File: config.mk
export PLATFORM = ihp-sg13g2
export DESIGN_NAME = divider_scheduler
export DESIGN_NICKNAME = d
export VERILOG_FILES = /design/src/rtl/divider_scheduler.sv
export SDC_FILE = /design/constraint.sdc
export NUM_CORES = 1
export LEC_CHECK = 0
export BUFFER_PORTS_ARGS = -buffer_cell sg13g2_buf_2
export CAP_MARGIN = 20
export CELL_PAD_IN_SITES_DETAIL_PLACEMENT = 0
export CELL_PAD_IN_SITES_GLOBAL_PLACEMENT = 1
export CORE_ASPECT_RATIO = 1.75
export CORE_UTILIZATION = 35
export DETAILED_ROUTE_END_ITERATION = 8
export GPL_TIMING_DRIVEN = 1
export PLACE_DENSITY_LB_ADDON = 0.1
export SLEW_MARGIN = 40
export SYNTH_ARGS = -nofsm -noshare
export SYNTH_HDL_FRONTEND = slang
export SYNTH_SLANG_ARGS = --single-unit
File: constraint.sdc
create_clock -name clk -period 8.7 [get_ports clk]
set_clock_uncertainty 0.15 [all_clocks]
set_input_delay 0.435 -clock clk [delete_from_list [all_inputs] [get_ports clk]]
set_output_delay 0.435 -clock clk [all_outputs]
set_load 0.03 [all_outputs]
File: src/rtl/divider_scheduler.sv
// rtl/divider_scheduler.sv - round-robin scheduler sharing one fixed-latency divider among requesters
module divider_scheduler #(
    parameter int DATA_LEN = 32,
    parameter int NUM_REQ  = 4,
    parameter int LATENCY  = 6
) (
    input  logic                        clk,
    input  logic                        reset,
    input  logic [NUM_REQ-1:0]          req_valid,
    output logic [NUM_REQ-1:0]          req_ready,
    input  logic [NUM_REQ*DATA_LEN-1:0] req_a,
    input  logic [NUM_REQ*DATA_LEN-1:0] req_b,
    output logic [NUM_REQ-1:0]          rsp_valid,
    input  logic [NUM_REQ-1:0]          rsp_ready,
    output logic [NUM_REQ*DATA_LEN-1:0] rsp_result,
    input  logic                        flush_req,
    output logic                        busy,
    output logic                        div_reset,
    output logic [DATA_LEN-1:0]         div_a,
    output logic [DATA_LEN-1:0]         div_b,
    input  logic [DATA_LEN-1:0]         div_result
);
    localparam int PW = (NUM_REQ > 1) ? $clog2(NUM_REQ) : 1;
    localparam int CW = (LATENCY > 1) ? $clog2(LATENCY) : 1;
    localparam logic [CW-1:0] FLUSH_LAST = CW'(LATENCY - 1);

    typedef enum logic {
        ST_RUN   = 1'b0,
        ST_FLUSH = 1'b1
    } state_t;

    state_t               state_q, state_d;
    logic [CW-1:0]        flush_cnt_q, flush_cnt_d;
    logic [PW-1:0]        rr_ptr_q, rr_ptr_d;
    logic [LATENCY:0]     tag_vld_q, tag_vld_d;
    logic [PW-1:0]        tag_id_q [LATENCY+1];
    logic [PW-1:0]        tag_id_d [LATENCY+1];
    logic [NUM_REQ-1:0]   rsp_vld_q, rsp_vld_d;
    logic [DATA_LEN-1:0]  rsp_data_q [NUM_REQ];
    logic [DATA_LEN-1:0]  rsp_data_d [NUM_REQ];
    logic [DATA_LEN-1:0]  div_a_q, div_a_d;
    logic [DATA_LEN-1:0]  div_b_q, div_b_d;

    logic [NUM_REQ-1:0]   in_flight;
    logic [NUM_REQ-1:0]   eligible;
    logic [NUM_REQ-1:0]   grant_oh;
    logic [PW-1:0]        grant_id;
    logic                 accept;
    logic                 can_issue;
    logic                 flush_take;
    logic                 capture;
    logic [PW-1:0]        cap_id;
    int                   arb_idx;
    int                   rr_next;

    assign flush_take = (state_q == ST_RUN) && flush_req;
    assign can_issue  = (state_q == ST_RUN) && !flush_req;
    // A tag leaving the pipe on the flush-entry edge belongs to an aborted op.
    assign capture    = tag_vld_q[LATENCY] && !flush_take;
    assign cap_id     = tag_id_q[LATENCY];

    // A requester is busy while any tag stage carries its id.
    always_comb begin
        in_flight = '0;
        for (int r = 0; r < NUM_REQ; r++) begin
            for (int s = 0; s <= LATENCY; s++) begin
                if (tag_vld_q[s] && (tag_id_q[s] == PW'(r))) begin
                    in_flight[r] = 1'b1;
                end
            end
        end
        eligible = req_valid & ~in_flight & ~rsp_vld_q;
    end

    // Round-robin pick: scan from rr_ptr_q upward, wrapping, first eligible wins.
    always_comb begin
        grant_oh = '0;
        grant_id = '0;
        accept   = 1'b0;
        arb_idx  = 0;
        for (int k = 0; k < NUM_REQ; k++) begin
            arb_idx = int'(rr_ptr_q) + k;
            if (arb_idx >= NUM_REQ) begin
                arb_idx = arb_idx - NUM_REQ;
            end
            for (int r = 0; r < NUM_REQ; r++) begin
                if (can_issue && !accept && eligible[r] && (r == arb_idx)) begin
                    accept      = 1'b1;
                    grant_oh[r] = 1'b1;
                    grant_id    = PW'(r);
                end
            end
        end
    end

    // Pointer moves to the index after the last granted requester.
    always_comb begin
        rr_next = int'(grant_id) + 1;
        if (rr_next >= NUM_REQ) begin
            rr_next = 0;
        end
        rr_ptr_d = accept ? PW'(rr_next) : rr_ptr_q;
    end

    // Operands are presented for exactly the cycle after the accept, zero otherwise.
    always_comb begin
        div_a_d = '0;
        div_b_d = '0;
        for (int r = 0; r < NUM_REQ; r++) begin
            if (grant_oh[r]) begin
                div_a_d = req_a[r*DATA_LEN +: DATA_LEN];
                div_b_d = req_b[r*DATA_LEN +: DATA_LEN];
            end
        end
    end

    // Tag pipe mirrors the divider latency; a flush wipes every stage.
    always_comb begin
        tag_vld_d[0] = accept;
        tag_id_d[0]  = grant_id;
        for (int s = 1; s <= LATENCY; s++) begin
            tag_vld_d[s] = tag_vld_q[s-1];
            tag_id_d[s]  = tag_id_q[s-1];
        end
        if (flush_take) begin
            tag_vld_d = '0;
        end
    end

    // Result slots: drain on consume, fill when the matching tag emerges.
    always_comb begin
        rsp_vld_d = rsp_vld_q;
        for (int r = 0; r < NUM_REQ; r++) begin
            rsp_data_d[r] = rsp_data_q[r];
            if (rsp_vld_q[r] && rsp_ready[r]) begin
                rsp_vld_d[r] = 1'b0;
            end
            if (capture && (cap_id == PW'(r))) begin
                rsp_vld_d[r]  = 1'b1;
                rsp_data_d[r] = div_result;
            end
        end
    end

    // RUN/FLUSH control: flush holds the divider in reset for LATENCY cycles.
    always_comb begin
        state_d     = state_q;
        flush_cnt_d = flush_cnt_q;
        case (state_q)
            ST_RUN: begin
                if (flush_req) begin
                    state_d     = ST_FLUSH;
                    flush_cnt_d = FLUSH_LAST;
                end
            end
            ST_FLUSH: begin
                if (flush_cnt_q == '0) begin
                    state_d = ST_RUN;
                end else begin
                    flush_cnt_d = flush_cnt_q - 1'b1;
                end
            end
            default: state_d = ST_RUN;
        endcase
    end

    // All state registers, cleared asynchronously by reset.
    always_ff @(posedge clk or posedge reset) begin
        if (reset) begin
            state_q     <= ST_RUN;
            flush_cnt_q <= '0;
            rr_ptr_q    <= '0;
            tag_vld_q   <= '0;
            for (int s = 0; s <= LATENCY; s++) begin
                tag_id_q[s] <= '0;
            end
            rsp_vld_q   <= '0;
            for (int r = 0; r < NUM_REQ; r++) begin
                rsp_data_q[r] <= '0;
            end
            div_a_q     <= '0;
            div_b_q     <= '0;
        end else begin
            state_q     <= state_d;
            flush_cnt_q <= flush_cnt_d;
            rr_ptr_q    <= rr_ptr_d;
            tag_vld_q   <= tag_vld_d;
            tag_id_q    <= tag_id_d;
            rsp_vld_q   <= rsp_vld_d;
            rsp_data_q  <= rsp_data_d;
            div_a_q     <= div_a_d;
            div_b_q     <= div_b_d;
        end
    end

    // Pack slot contents onto the flat result bus.
    always_comb begin
        rsp_result = '0;
        for (int r = 0; r < NUM_REQ; r++) begin
            rsp_result[r*DATA_LEN +: DATA_LEN] = rsp_data_q[r];
        end
    end

    assign req_ready = reset ? '0 : grant_oh;
    assign rsp_valid = rsp_vld_q;
    assign div_a     = div_a_q;
    assign div_b     = div_b_q;
    assign busy      = (|tag_vld_q) || (state_q == ST_FLUSH);
    assign div_reset = reset || (state_q == ST_FLUSH);

endmodule

* Yosys cells after proc, flatten, opt, wreduce, memory -nomap -nowiden
Cells that the tools add are included.
Cells by class: reductions and logical operators 123, multiplexer cells 103, magnitude comparators 5, add/sub/neg operators 9, bitwise gates (word level) 5, eq/ne operators 35
Operators with widths (number):
- 2-to-1 mux 32 bit | 12
- equality test 3 x 32 -> 1 bit (first input constant) | 8
- equality test 2 x 32 -> 1 bit (first input constant) | 4
- logical NOT 32 bit | 4
- logical AND 1 bit | 86
- 2-to-1 mux 1 bit | 70
- 2-to-1 mux 2 bit | 15
- equality test 2 bit (second input constant) | 14
- logical NOT 1 bit | 17
- equality test 2 x 1 -> 1 bit (second input constant) | 7
- logical NOT 2 bit | 7
- greater-or-equal comparator 3 bit (second input constant) | 4
- subtractor 3 x 3 -> 4 bit (second input constant) | 3
- bitwise AND 4 bit | 2
- NOT 4 bit | 2
- nonzero test 2 bit | 4
- 2-to-1 mux 7 bit | 1
- OR reduction 7 bit | 1
- adder 2 x 1 -> 3 bit (second input constant) | 2
- adder 2 x 2 -> 3 bit (second input constant) | 2
- 2-to-1 mux 3 bit | 2
- case mux 3 bit (2 select lines) | 1
- 2-to-1 mux 4 bit | 1
- != test 2 bit (second input constant) | 2
- other kinds (8) | 9
Storage, ports and cells: word-level logic and storage cells 301, output and inout bits 202, input bits 299, bits in registers 223

* Longest topological paths before layout
Gate-level depths: netlist of run 1.
depth in word-level cells 93, gate-level depth with buffers 12, mapped depth without buffers 7

* Worst setup path before layout of run 1
Ideal clock, no wire load.
path type input port to output port, start point in reset, end point out req_ready[0], path slack 3.906 ns, buffers on the path 0, stages on the path 2, arrival 4.209 ns, required time 8.115 ns, path through inv_1 -> and2_1
Between the ends: word-level cells in the longest chain between the ends 1
Ends and longest elaborated chain:
- start: declaration | RTL line 8 | input logic reset,
- 2-to-1 mux 4 bit | RTL line 204 | assign req_ready = reset ? '0 : grant_oh;
- end: declaration | RTL line 10 | output logic [NUM_REQ-1:0] req_ready,
No other way between the ends.

* Final worst setup path of run 1
start point reg state_q, end point reg div_b_q[5], in the netlist div_b[5]
Between the ends: word-level cells in the longest chain between the ends 81, elaborated cells between the ends (all ways) 98, classes of those cells 34 x mux; 1 x bitwise; 63 x reduce/logical
Ends and longest elaborated chain:
- start: declaration | RTL line 32 | state_t state_q, state_d;
- start signal: assignment | RTL line 184 | state_q <= state_d;
- NOT 1 bit *
- logical AND 1 bit * | RTL line 57 | assign can_issue = (state_q == ST_RUN) && !flush_req;
- logical AND 1 bit (2 in series) | RTL line 87 | if (can_issue && !accept && eligible[r] && (r == arb_idx)) begin
- 2-to-1 mux 1 bit | RTL line 87
- logical NOT 1 bit | RTL line 87
- logical AND 1 bit (3 in series) | RTL line 87
- 2-to-1 mux 1 bit | RTL line 87
- logical NOT 1 bit | RTL line 87
- [59 not listed]
- logical NOT 1 bit | RTL line 87
- logical AND 1 bit (3 in series) | RTL line 87
- 2-to-1 mux 1 bit | RTL line 87
- logical NOT 1 bit | RTL line 87
- logical AND 1 bit (3 in series) | RTL line 87
- 2-to-1 mux 1 bit | RTL line 87
- 2-to-1 mux 32 bit * | RTL line 110 | if (grant_oh[r]) begin
- via div_b_d[5] | RTL line 42 | logic [DATA_LEN-1:0] div_b_q, div_b_d;
- end signal: assignment | RTL line 192 | div_b_q <= div_b_d;
- end: declaration | RTL line 42
The timed path passes the listed nets; every way through them passes the cells marked *. A chain may end at the register's enable or synchronous reset.

==> impl_metrics.env, run 1 <==
export IMPL_postCtsSetupBuffers=0
export IMPL_die_h_um=338
export IMPL_area_delta_synth_final_pct=32.4
export IMPL_nWellTaps=0
export IMPL_status="completed"
export IMPL_required_ns=8.67
export IMPL_rsz0062_at_grt="false"
export IMPL_drt_total_wl_mm=55.5
export IMPL_clk_path_buf_depth=3
export IMPL_grt_pass1_vias=9761
export IMPL_grt_antenna_before_repair=0
export IMPL_ioPinCount=501
export IMPL_cp_max_fo=8
export IMPL_port_buffers=500
export IMPL_track_usage_pct=10.2
export IMPL_drv_slew=0
export IMPL_grt_pass1_wl_mm=78.8
export IMPL_reg2reg_depth=10
export IMPL_synth_distinct_cells=30
export IMPL_synthesis_area_um2=18400
export IMPL_maxCapViolations=0
export IMPL_r2r_slack_ns=5.99
export IMPL_drt_iter0_drc=506
export IMPL_power_density_nw_per_um2=153
export IMPL_final_setup_tns_ns=0
export IMPL_antenna_cells=0
export IMPL_ys_seq_area_share_pct=59.5
export IMPL_viasPerCell=5.96
export IMPL_wire_per_inst_um=38.5
export IMPL_ant_nets=0
export IMPL_cts_buffers=33
export IMPL_synth_nets=1170
export IMPL_drive_gt1_share_pct=37.1
export IMPL_placed_area_um2=22800
export IMPL_finalInstanceArea_um2=24300
export IMPL_worstReg2RegStart="state_q"
export IMPL_ys_ff_latch=223
export IMPL_regToRegEndpoint="div_b[5]"
export IMPL_holdWs_ns=0.0679
export IMPL_fmaxAchievable_mhz=369
export IMPL_htreeDepth=2
export IMPL_cts_sinks=223
export IMPL_ys_flop_type="dfrbpq_1"
export IMPL_via_count=8607
export IMPL_clk_pin_slew_ns=0.02
export IMPL_period_needed_ns=2.71
export IMPL_crit_arrival_ns=2.68
export IMPL_ir_drop_mv=2.75
export IMPL_ys_warn_count=1
export IMPL_grt_max_degree=9
export IMPL_n_fill_cell=3027
export IMPL_grt_overflow=0
export IMPL_avgSynthCellArea_um2=21.1
export IMPL_place_hpwl_mm=46.4
export IMPL_fin_cells=1444
export IMPL_p_leak_nw=1870
export IMPL_final_net_count=1744
export IMPL_slew_limit_headroom_pct=67.7
export IMPL_crit_end="div_b[5]"
export IMPL_cp_startpoint="state_q"
export IMPL_setup_viol=0
export IMPL_hold_buffers=0
export IMPL_syn_inst=871
export IMPL_drtPass1Iterations=4
export IMPL_fin_crit_sh_pct=31.2
export IMPL_hold_viol=0
export IMPL_initial_core_util_pct=35.6
export IMPL_die_w_um=208
export IMPL_tritoncts="built"
export IMPL_root_buffer="buf_16"
export IMPL_multi_input_area_um2=6460
export IMPL_cts_resized=0
export IMPL_dpl_cell_count=1410
export IMPL_startpoint_type="flip-flop"
export IMPL_drv_fanout=0
export IMPL_end_kind="flip-flop"
export IMPL_rows=79
export IMPL_gp_congestion=0.652
export IMPL_register_area_um2=10900
export IMPL_path_class="flip-flop to flip-flop"
export IMPL_dieArea_um2=70400
export IMPL_worst_hold_path_type="flip-flop to flip-flop"
export IMPL_tightest_slew_ns=0.809
export IMPL_core_area_um2=51600
export IMPL_drc=0
export IMPL_insertion_delay_ns=0.25
==> placed cells by master, fill, tap and decap left out <==
cell / n
a22oi_1: 4
inv_1: 20
nand4_1: 70
nand3_1: 72
nor4_1: 4
a21oi_2: 1
buf_1: 111
a21o_1: 1
nor3_1: 10
or4_1: 5
mux2_1: 129
and3_1: 1
buf_2: 500
nand2b_1: 5
nor4_2: 1
nand3b_1: 76
or2_1: 1
or3_1: 2
buf_16: 33
dfrbpq_1: 223
o21ai_1: 12
a21oi_1: 4
a221oi_1: 3
and2_1: 10
nand2_1: 136
nor2b_1: 1
nor2_1: 8
nor2_2: 1
==> layout make-up <==
| cell class | instances | share of cell area (%) |
|---|---|---|
| Clock inverter | 1 | 0.0224 |
| Sequential cell | 223 | 44.9 |
| Clock buffer | 33 | 6.15 |
| Multi-Input combinational cell | 557 | 26.5 |
| Timing Repair Buffer | 611 | 22.0 |
| Inverter | 19 | 0.425 |
==> power by group <==
part / switching (W) / internal [W]
sequential: 0.000116 / 0.00182
clock: 0.000297 / 0.000552
combinational: 0.000549 / 0.000387
==> state kept, by name (all words and copies together) (netlist names) <==
name         count
rsp_result     128
div_a           32
div_b           32
tag_id_d        12
tag_vld_q        7
rsp_valid        4
flush_cnt_q      3
cap_id           2
rr_ptr_q         2
state_q          1
==> stage by stage <==
stage	util (%)	power, W	setup WS, ns
finish	47.1	0.00373	5.99
global placement	44.2	0.00289	5.97
floorplan	-	0.00255	3.91
global route	47.1	0.00386	5.69
CTS	47.1	0.00375	5.98
detailed placement	44.2	0.00289	5.79
==> worst max-delay path, cell delays in order (launching register included) <==
cell	delay, ns
dfrbpq_1	0.27
nor2_2	0.18
nand4_1	0.21
nor3_1	0.40
o21ai_1	0.38
buf_1	0.21
buf_1	0.18
buf_1	0.19
buf_1	0.19
nand3_1	0.08
nand4_1	0.12
==> how the worst min path moves through the flow <==
stage,startpoint,endpoint,slack (ns),cells after the start
global route,tag_id_d[8],tag_id_d[6],0.08,0
CTS,tag_id_d[8],tag_id_d[6],0.07,0
finish,tag_id_d[8],tag_id_d[6],0.07,0
detailed placement,tag_id_d[8],tag_id_d[6],0.06,0
global placement,tag_id_d[8],tag_id_d[6],0.06,0
floorplan,tag_id_d[8],tag_id_d[6],0.05,0
==> routing by layer <==
layer	global-route usage, %	part of all wire (%)	wire length, µm	vias up
Metal1	-	-	-	4405
Metal5	0	0	0	-
Metal3	19.0	53	29600	106
Metal2	21.9	46	25300	4096
Metal4	0.0494	1.1	629	0
==> Yosys cell counts (3+ instances only) <==
library cell	n	area, µm²
dfrbpq_1	223	10900
nand2_1	136	987
mux2_1	129	2340
nand3b_1	76	965
nand3_1	72	653
nand4_1	70	762
buf_1	36	261
buf_2	20	181
inv_1	19	103
o21ai_1	12	109
and2_1	10	90.7
nor3_1	10	90.7
nor2_1	8	58.1
buf_4	7	102
buf_16	6	272
nand2b_1	5	45.4
or4_1	5	72.6
a21oi_1	4	36.3
a22oi_1	4	43.4
nor4_1	4	43.5
a221oi_1	3	43.5
buf_8	3	70.8
==> cell families after synthesis <==
family,Yosys count,synth area share [%]
and+or+nand+nor,403,21.0
DFF,223,59.5
muxes,129,12.7
buffers and inverters,91,5.39
AOI/OAI and AO/OA,25,1.41
Power figures use the tool's default switching activity.
==> run 2, diff against run 1 <==
--- a/config.mk
+++ b/config.mk
@@ -5,6 +5,7 @@
 export SDC_FILE = /design/constraint.sdc
 export NUM_CORES = 1
 export LEC_CHECK = 0
+export ABC_AREA = 1
 export BUFFER_PORTS_ARGS = -buffer_cell sg13g2_buf_2
 export CAP_MARGIN = 20
 export CELL_PAD_IN_SITES_DETAIL_PLACEMENT = 0
==> constraint.sdc (replaced) <==
create_clock -name clk -period 2.55 [get_ports clk]
set_clock_uncertainty 0.15 [all_clocks]
set_input_delay 0.1275 -clock clk [delete_from_list [all_inputs] [get_ports clk]]
set_output_delay 0.1275 -clock clk [all_outputs]
set_load 0.03 [all_outputs]
==> run 2 against run 1 <==
- synthesized cell count is 49% higher
- global-route usage increased by 0.33 points
- worst setup slack lost 5.8 ns
- cell count rose by 53%
- power grew to 4.1 times the previous value
- die area up 5.7%
- non-clock buffer count increased by 329
- register-to-register slack worse by 5.8 ns
==> impl_metrics.env, run 2 <==
export IMPL_status="completed"
export IMPL_rsz0062_at_grt="false"
export IMPL_muxShareOfSynthArea_pct=0
export IMPL_drv_slew=0
export IMPL_yosys_area_top_type_share_pct=55.8
export IMPL_final_setup_tns_ns=0
export IMPL_htreeDepth=2
export IMPL_startpoint_type="flip-flop"
export IMPL_die_h_um=348
export IMPL_ir_drop_mv=7.25
export IMPL_yosysTopAreaCell="dfrbpq_1"
export IMPL_crit_arrival_ns=2.35
export IMPL_ys_warn_count=1
export IMPL_place_hpwl_mm=45.9
export IMPL_drc=0
export IMPL_ys_flop_type="dfrbpq_1"
export IMPL_drt_iter0_drc=553
export IMPL_drive_gt1_share_pct=29.4
export IMPL_dpl_cell_count=1868
export IMPL_slew_limit_headroom_pct=86.2
export IMPL_mostFrequentLayoutCell="buf_2"
export IMPL_ys_ff_latch=223
export IMPL_via_count=11700
export IMPL_core_area_um2=55200
export IMPL_cp_max_fo=8
export IMPL_utilization_pct=55.9
export IMPL_cts_buffers=33
export IMPL_grt_antenna_before_repair=0
export IMPL_worst_hold_path_type="primary input to flip-flop"
export IMPL_tightest_slew_ns=0.345
export IMPL_synth_most_common_cell="nand2_1"
export IMPL_synth_compound_area_share_pct=9.62
export IMPL_end_kind="flip-flop"
export IMPL_syn_inst=1300
export IMPL_drtPass1Iterations=4
export IMPL_drt_total_wl_mm=61.7
export IMPL_wire_per_inst_um=27.9
export IMPL_synthTopCellsByArea="dfrbpq_1 (56%), nand2_1 (15%), nor2_1 (4.9%)"
export IMPL_final_net_count=2507
export IMPL_drv_fanout=0
export IMPL_largest_reg_flops=128
export IMPL_clk_pin_slew_ns=0.03
export IMPL_port_buffers=500
export IMPL_synthXorXnorAreaFrac_pct=0
export IMPL_die_w_um=214
export IMPL_grt_pass1_vias=12200
export IMPL_metal2Wirelength_mm=29.7
export IMPL_layout_common_cells="buf_2 (513), nand2_1 (403), dlygate4sd3_1 (291)"
export IMPL_avgSynthCellArea_um2=15.1
export IMPL_synth_distinct_cells=23
export IMPL_initial_core_util_pct=35.5
export IMPL_nWellTaps=0
export IMPL_ant_nets=0
export IMPL_insertion_delay_ns=0.25
export IMPL_synthTopCellsByCount="nand2_1 (408), dfrbpq_1 (223), inv_1 (138), nor2_1 (133), o21ai_1 (105)"
export IMPL_area_delta_synth_final_pct=57.7
export IMPL_grt_overflow=0
export IMPL_fin_crit_sh_pct=92.9
export IMPL_cts_sinks=223
export IMPL_synthSimpleGateAreaFrac_pct=26.2
export IMPL_hold_viol=0
export IMPL_fmaxAchievable_mhz=422
export IMPL_ioPinCount=501
export IMPL_rows=82
export IMPL_clk_path_buf_depth=3
export IMPL_p_leak_nw=1800
export IMPL_grt_max_degree=9
export IMPL_ys_seq_area_share_pct=55.8
export IMPL_synth_nets=1599
export IMPL_dieArea_um2=74400
export IMPL_maxCapViolations=0
export IMPL_gp_congestion=0.631
export IMPL_synth_comb_area_leader="simple AND/OR/NAND/NOR gates"
export IMPL_path_class="flip-flop to flip-flop"
export IMPL_viasPerCell=5.30
export IMPL_track_usage_pct=10.5
export IMPL_total_power_w=0.0151
export IMPL_wl_metal4_mm=1.39
export IMPL_period_needed_ns=2.37
export IMPL_power_density_nw_per_um2=489
export IMPL_setup_viol=0
export IMPL_antenna_cells=0
export IMPL_tritoncts="built"
export IMPL_grt_pass1_wl_mm=89.6
export IMPL_required_ns=2.54
export IMPL_fin_cells=2207
export IMPL_root_buffer="buf_16"
export IMPL_wl_metal3_mm=30.6
export IMPL_synthesis_area_um2=19600
[run 2: changes by cell type in the layout (fill, tap and decap cells not counted), moves of 15 or more]
cell and delta:
a21oi_1 +96, buf_4 +15, dlygate4sd3_1 +291, inv_1 +118
mux2_1 -129, nand2_1 +267, nand2_2 +60, nand3_1 -38
nand3b_1 -76, nand4_1 -66, nor2_1 +122, o21ai_1 +93
[run 2: cell families (layout without fill, tap and decap cells)]
family / Yosys count / after routing
AOI/OAI and AO/OA: 207 / 207
DFF: 223 / 223
buffers and inverters: 212 / 1119
and+or+nand+nor: 658 / 658
[run 2: worst max-delay path, stage by stage (launching register included)]
cell,delay [ns]
dfrbpq_2,0.21
inv_4,0.04
nand2_2,0.07
buf_8,0.09
nor2_1,0.03
nand2_1,0.04
nor2_1,0.04
nand3_1,0.07
nand2_2,0.08
nor3_2,0.10
nand4_1,0.18
nor3_2,0.15
nand3_1,0.14
nand2_2,0.06
buf_8,0.09
buf_4,0.11
nand2_1,0.05
nand2_1,0.07
dlygate4sd3_1,0.40
nor2_1,0.05
nand2_1,0.03
[run 2: worst paths after layout]
| check | end | startpoint | cells after the start | slack, ns |
|---|---|---|---|---|
| max | div_b[8] | state_q | 20 | 0.18 |
| min | div_b[6] | req_b[6] | 5 | 0.03 |
| max reg2reg | div_b[8] | state_q | 20 | 0.18 |
| min reg2reg | tag_id_d[9] | tag_id_d[11] | 0 | 0.08 |
| max in group asynchronous | rsp_result[19] | reset | 5 | 1.51 |
| min in group asynchronous | div_a[7] | reset | 3 | 0.13 |
[run 2: final cells by class]
type / count / area (µm²)
flip-flops and latches: 223 / 10900
clock buffers: 33 / 1500
clock inverters: 1 / 5.44
fillers: 2978 / 24300
multi-input cells: 865 / 7070
inverters: 145 / 811
repair buffers: 940 / 10600
[run 2: what timing repair did]
action	4_1_cts	5_1_grt
hold endpoints to repair	197	0
setup buffers	0	14
resized for setup	0	19
endpoints found under the setup margin	0	51
hold buffers	292	0
[run 2: routing by layer]
layer   part of all wire, %  vias to the layer above  global-route usage (%)
Metal2                   48                     5413                    23.8
Metal1                    -                     6025                       -
Metal5                0.016                        -                       0
Metal4                  2.3                        2                   0.122
Metal3                   50                      255                    18.6
[run 2: stage by stage]
step	instance area [µm²]	hold WS, ns	setup slack, ns
after floorplan	19600	0.0513	0.625
after global placement	24400	0.0802	0.175
after detailed placement	24400	0.0771	0.162
after CTS	30700	0.00505	0.0232
after global routing	30900	0.0269	0.0193
final	30900	0.0276	0.182
[run 2: power breakdown]
part	switching, W	internal (W)	total [W]
Combinational	0.00309	0.00188	0.00497
Sequential	0.000481	0.00674	0.00722
Clock	0.00102	0.00188	0.00290
==> run 3, diff against run 2 <==
--- a/config.mk
+++ b/config.mk
@@ -11,7 +11,7 @@
 export CELL_PAD_IN_SITES_DETAIL_PLACEMENT = 0
 export CELL_PAD_IN_SITES_GLOBAL_PLACEMENT = 1
 export CORE_ASPECT_RATIO = 1.75
-export CORE_UTILIZATION = 35
+export CORE_UTILIZATION = 37
 export DETAILED_ROUTE_END_ITERATION = 8
 export GPL_TIMING_DRIVEN = 1
 export PLACE_DENSITY_LB_ADDON = 0.1
==> run 3 against run 2 <==
- combinational power hardly changed
- fmax is 0.92% lower
- via count is 1.3% higher
- clock-buffer cell count stayed put
- cell count is 0.77% higher
- register-to-register slack worse by 0.02 ns
- worst hold slack better by 0.049 ns
- non-clock buffer count is 17 higher
- sequential power hardly changed
- cell area is 0.36% higher
==> impl_metrics.env, run 3 (synthesis results as in run 2) <==
export IMPL_fin_crit_sh_pct=93.7
export IMPL_final_setup_tns_ns=0
export IMPL_drv_slew=0
export IMPL_cts_sinks=223
export IMPL_root_buffer="buf_16"
export IMPL_fmaxAchievable_mhz=418
export IMPL_wire_per_inst_um=27.5
export IMPL_utilization_pct=59.1
export IMPL_area_delta_synth_final_pct=58.3
export IMPL_ir_drop_mv=10.2
export IMPL_ioPinCount=501
export IMPL_hold_end="tag_id_d[9]"
export IMPL_mostFrequentLayoutCell="buf_2"
export IMPL_drv_fanout=0
export IMPL_cp_max_fo=7
export IMPL_grt_pass1_vias=12500
export IMPL_regToRegEndpoint="div_b[14]"
export IMPL_worstReg2RegStart="tag_vld_q[1]"
export IMPL_die_w_um=209
export IMPL_grt_max_degree=9
export IMPL_dieArea_um2=70900
export IMPL_grt_overflow=0
export IMPL_drive_gt1_share_pct=28.9
export IMPL_hp_start="tag_id_d[11]"
export IMPL_n_fill_cell=2755
export IMPL_final_net_count=2524
export IMPL_setup_viol=0
export IMPL_rows=80
export IMPL_r2r_slack_ns=0.16
export IMPL_antenna_cells=0
export IMPL_ant_nets=0
export IMPL_status="completed"
export IMPL_tightest_slew_ns=0.338
export IMPL_grt_pass1_wl_mm=91.7
export IMPL_clk_path_buf_depth=3
export IMPL_holdWs_ns=0.0769
export IMPL_tritoncts="built"
export IMPL_crit_arrival_ns=2.37
export IMPL_drt_iter0_drc=775
export IMPL_drtPass1Iterations=5
export IMPL_drc=0
export IMPL_path_class="flip-flop to flip-flop"
export IMPL_clk_pin_slew_ns=0.02
export IMPL_crit_path_frequent_cell="nand2_1"
export IMPL_fin_cells=2224
export IMPL_slew_limit_headroom_pct=86.5
export IMPL_gp_congestion=0.612
export IMPL_layout_common_cells="buf_2 (519), nand2_1 (406), dlygate4sd3_1 (293)"
export IMPL_startpoint_type="flip-flop"
export IMPL_grt_antenna_before_repair=0
export IMPL_die_h_um=339
export IMPL_drt_total_wl_mm=61.2
export IMPL_hold_viol=0
export IMPL_place_hpwl_mm=45.3
export IMPL_crit_chain="nand3_1 -> nand2_1 -> nor2_1 -> nand3_1 -> nand2_2 -> nor3_2 -> nand4_1 -> nor3_2 -> nand4_1 -> nand2_2 -> buf_4 -> nand2_1 -> nand2_1 -> dlygate4sd3_1 -> nor2_1 -> nand2_1"
export IMPL_p_leak_nw=1610
export IMPL_finalInstanceArea_um2=31000
export IMPL_nWellTaps=0
export IMPL_viasPerCell=5.33
export IMPL_maxCapViolations=0
export IMPL_placed_area_um2=24600
export IMPL_power_density_nw_per_um2=486
export IMPL_cts_buffers=33
export IMPL_period_needed_ns=2.39
export IMPL_slowest_delay_ns=0.36
export IMPL_required_ns=2.53
export IMPL_port_buffers=500
export IMPL_hold_depth=0
export IMPL_via_count=11800
export IMPL_track_usage_pct=11.2
export IMPL_end_kind="flip-flop"
export IMPL_insertion_delay_ns=0.25
export IMPL_reg2reg_depth=16
export IMPL_worst_hold_path_type="flip-flop to flip-flop"
export IMPL_initial_core_util_pct=37.4
export IMPL_critical_path_slowest_cell="dlygate4sd3_1"
export IMPL_largest_reg_flops=128
export IMPL_htreeDepth=2
export IMPL_core_area_um2=52400
export IMPL_dpl_cell_count=1889
run 3: cell types whose count changed in the layout (fill, tap and decap cells not counted), moves of 3 or more:
| cell | before | now |
|---|---|---|
| nand2_1 | 403 | 406 |
| buf_8 | 4 | 7 |
| buf_2 | 513 | 519 |
| buf_4 | 15 | 8 |
| buf_1 | 116 | 130 |
| nand2_2 | 60 | 57 |
run 3: how the worst max path moves through the flow:
stage / slack (ns) / cells after the start / startpoint / end
finish: 0.16 / 16 / tag_vld_q[1] / div_b[14]
global route: -0.01 / 16 / state_q / req_ready[2]
CTS: 0.04 / 18 / state_q / div_b[14]
global placement: 0.17 / 16 / state_q / div_b[29]
detailed placement: 0.14 / 16 / state_q / div_b[29]
floorplan: 0.63 / 17 / rsp_valid[1] / req_ready[3]
run 3: cell type report:
class / instances / area [µm²] / area share [%]
clock inverters: 1 / 5.44 / 0.0176
multi-input cells: 865 / 7040 / 22.7
clock buffers: 33 / 1500 / 4.83
inverters: 145 / 811 / 2.62
flip-flops and latches: 223 / 10900 / 35.3
repair buffers: 957 / 10700 / 34.6
run 3: critical path: cells and delay by family (launching register included):
kind                   cells  cell delay, ns
buffers and inverters      2            0.50
and+or+nand+nor           14            1.37
DFF                        1            0.24
run 3: routing by layer:
layer	up-vias	wire length [µm]	GRT usage (%)
Metal1	6079	-	-
Metal2	5431	29700	26.5
Metal3	332	29100	18.9
Metal5	-	11	0
Metal4	2	2340	0.321
run 3: what timing repair did:
| item | 4_1_cts | 5_1_grt |
|---|---|---|
| hold buffers | 293 | 0 |
| setup buffers | 0 | 8 |
| setup endpoints to repair | 0 | 45 |
| resized for setup | 0 | 9 |
| hold endpoints to repair | 197 | 0 |
run 3: power breakdown:
part	switching [W]	internal (W)	total (W)
Clock	0.000995	0.00188	0.00288
Sequential	0.000506	0.00674	0.00724
Combinational	0.00305	0.00190	0.00494
Total	0.00455	0.0105	0.0151
run 3: stage by stage:
step	worst slack (ns)	power, W
3_3_place_gp	0.167	0.0118
4_1_cts	0.0376	0.0151
2_1_floorplan	0.625	0.0101
6_report	0.160	0.0151
3_5_place_dp	0.143	0.0119
5_1_grt	-0.0133	0.0158
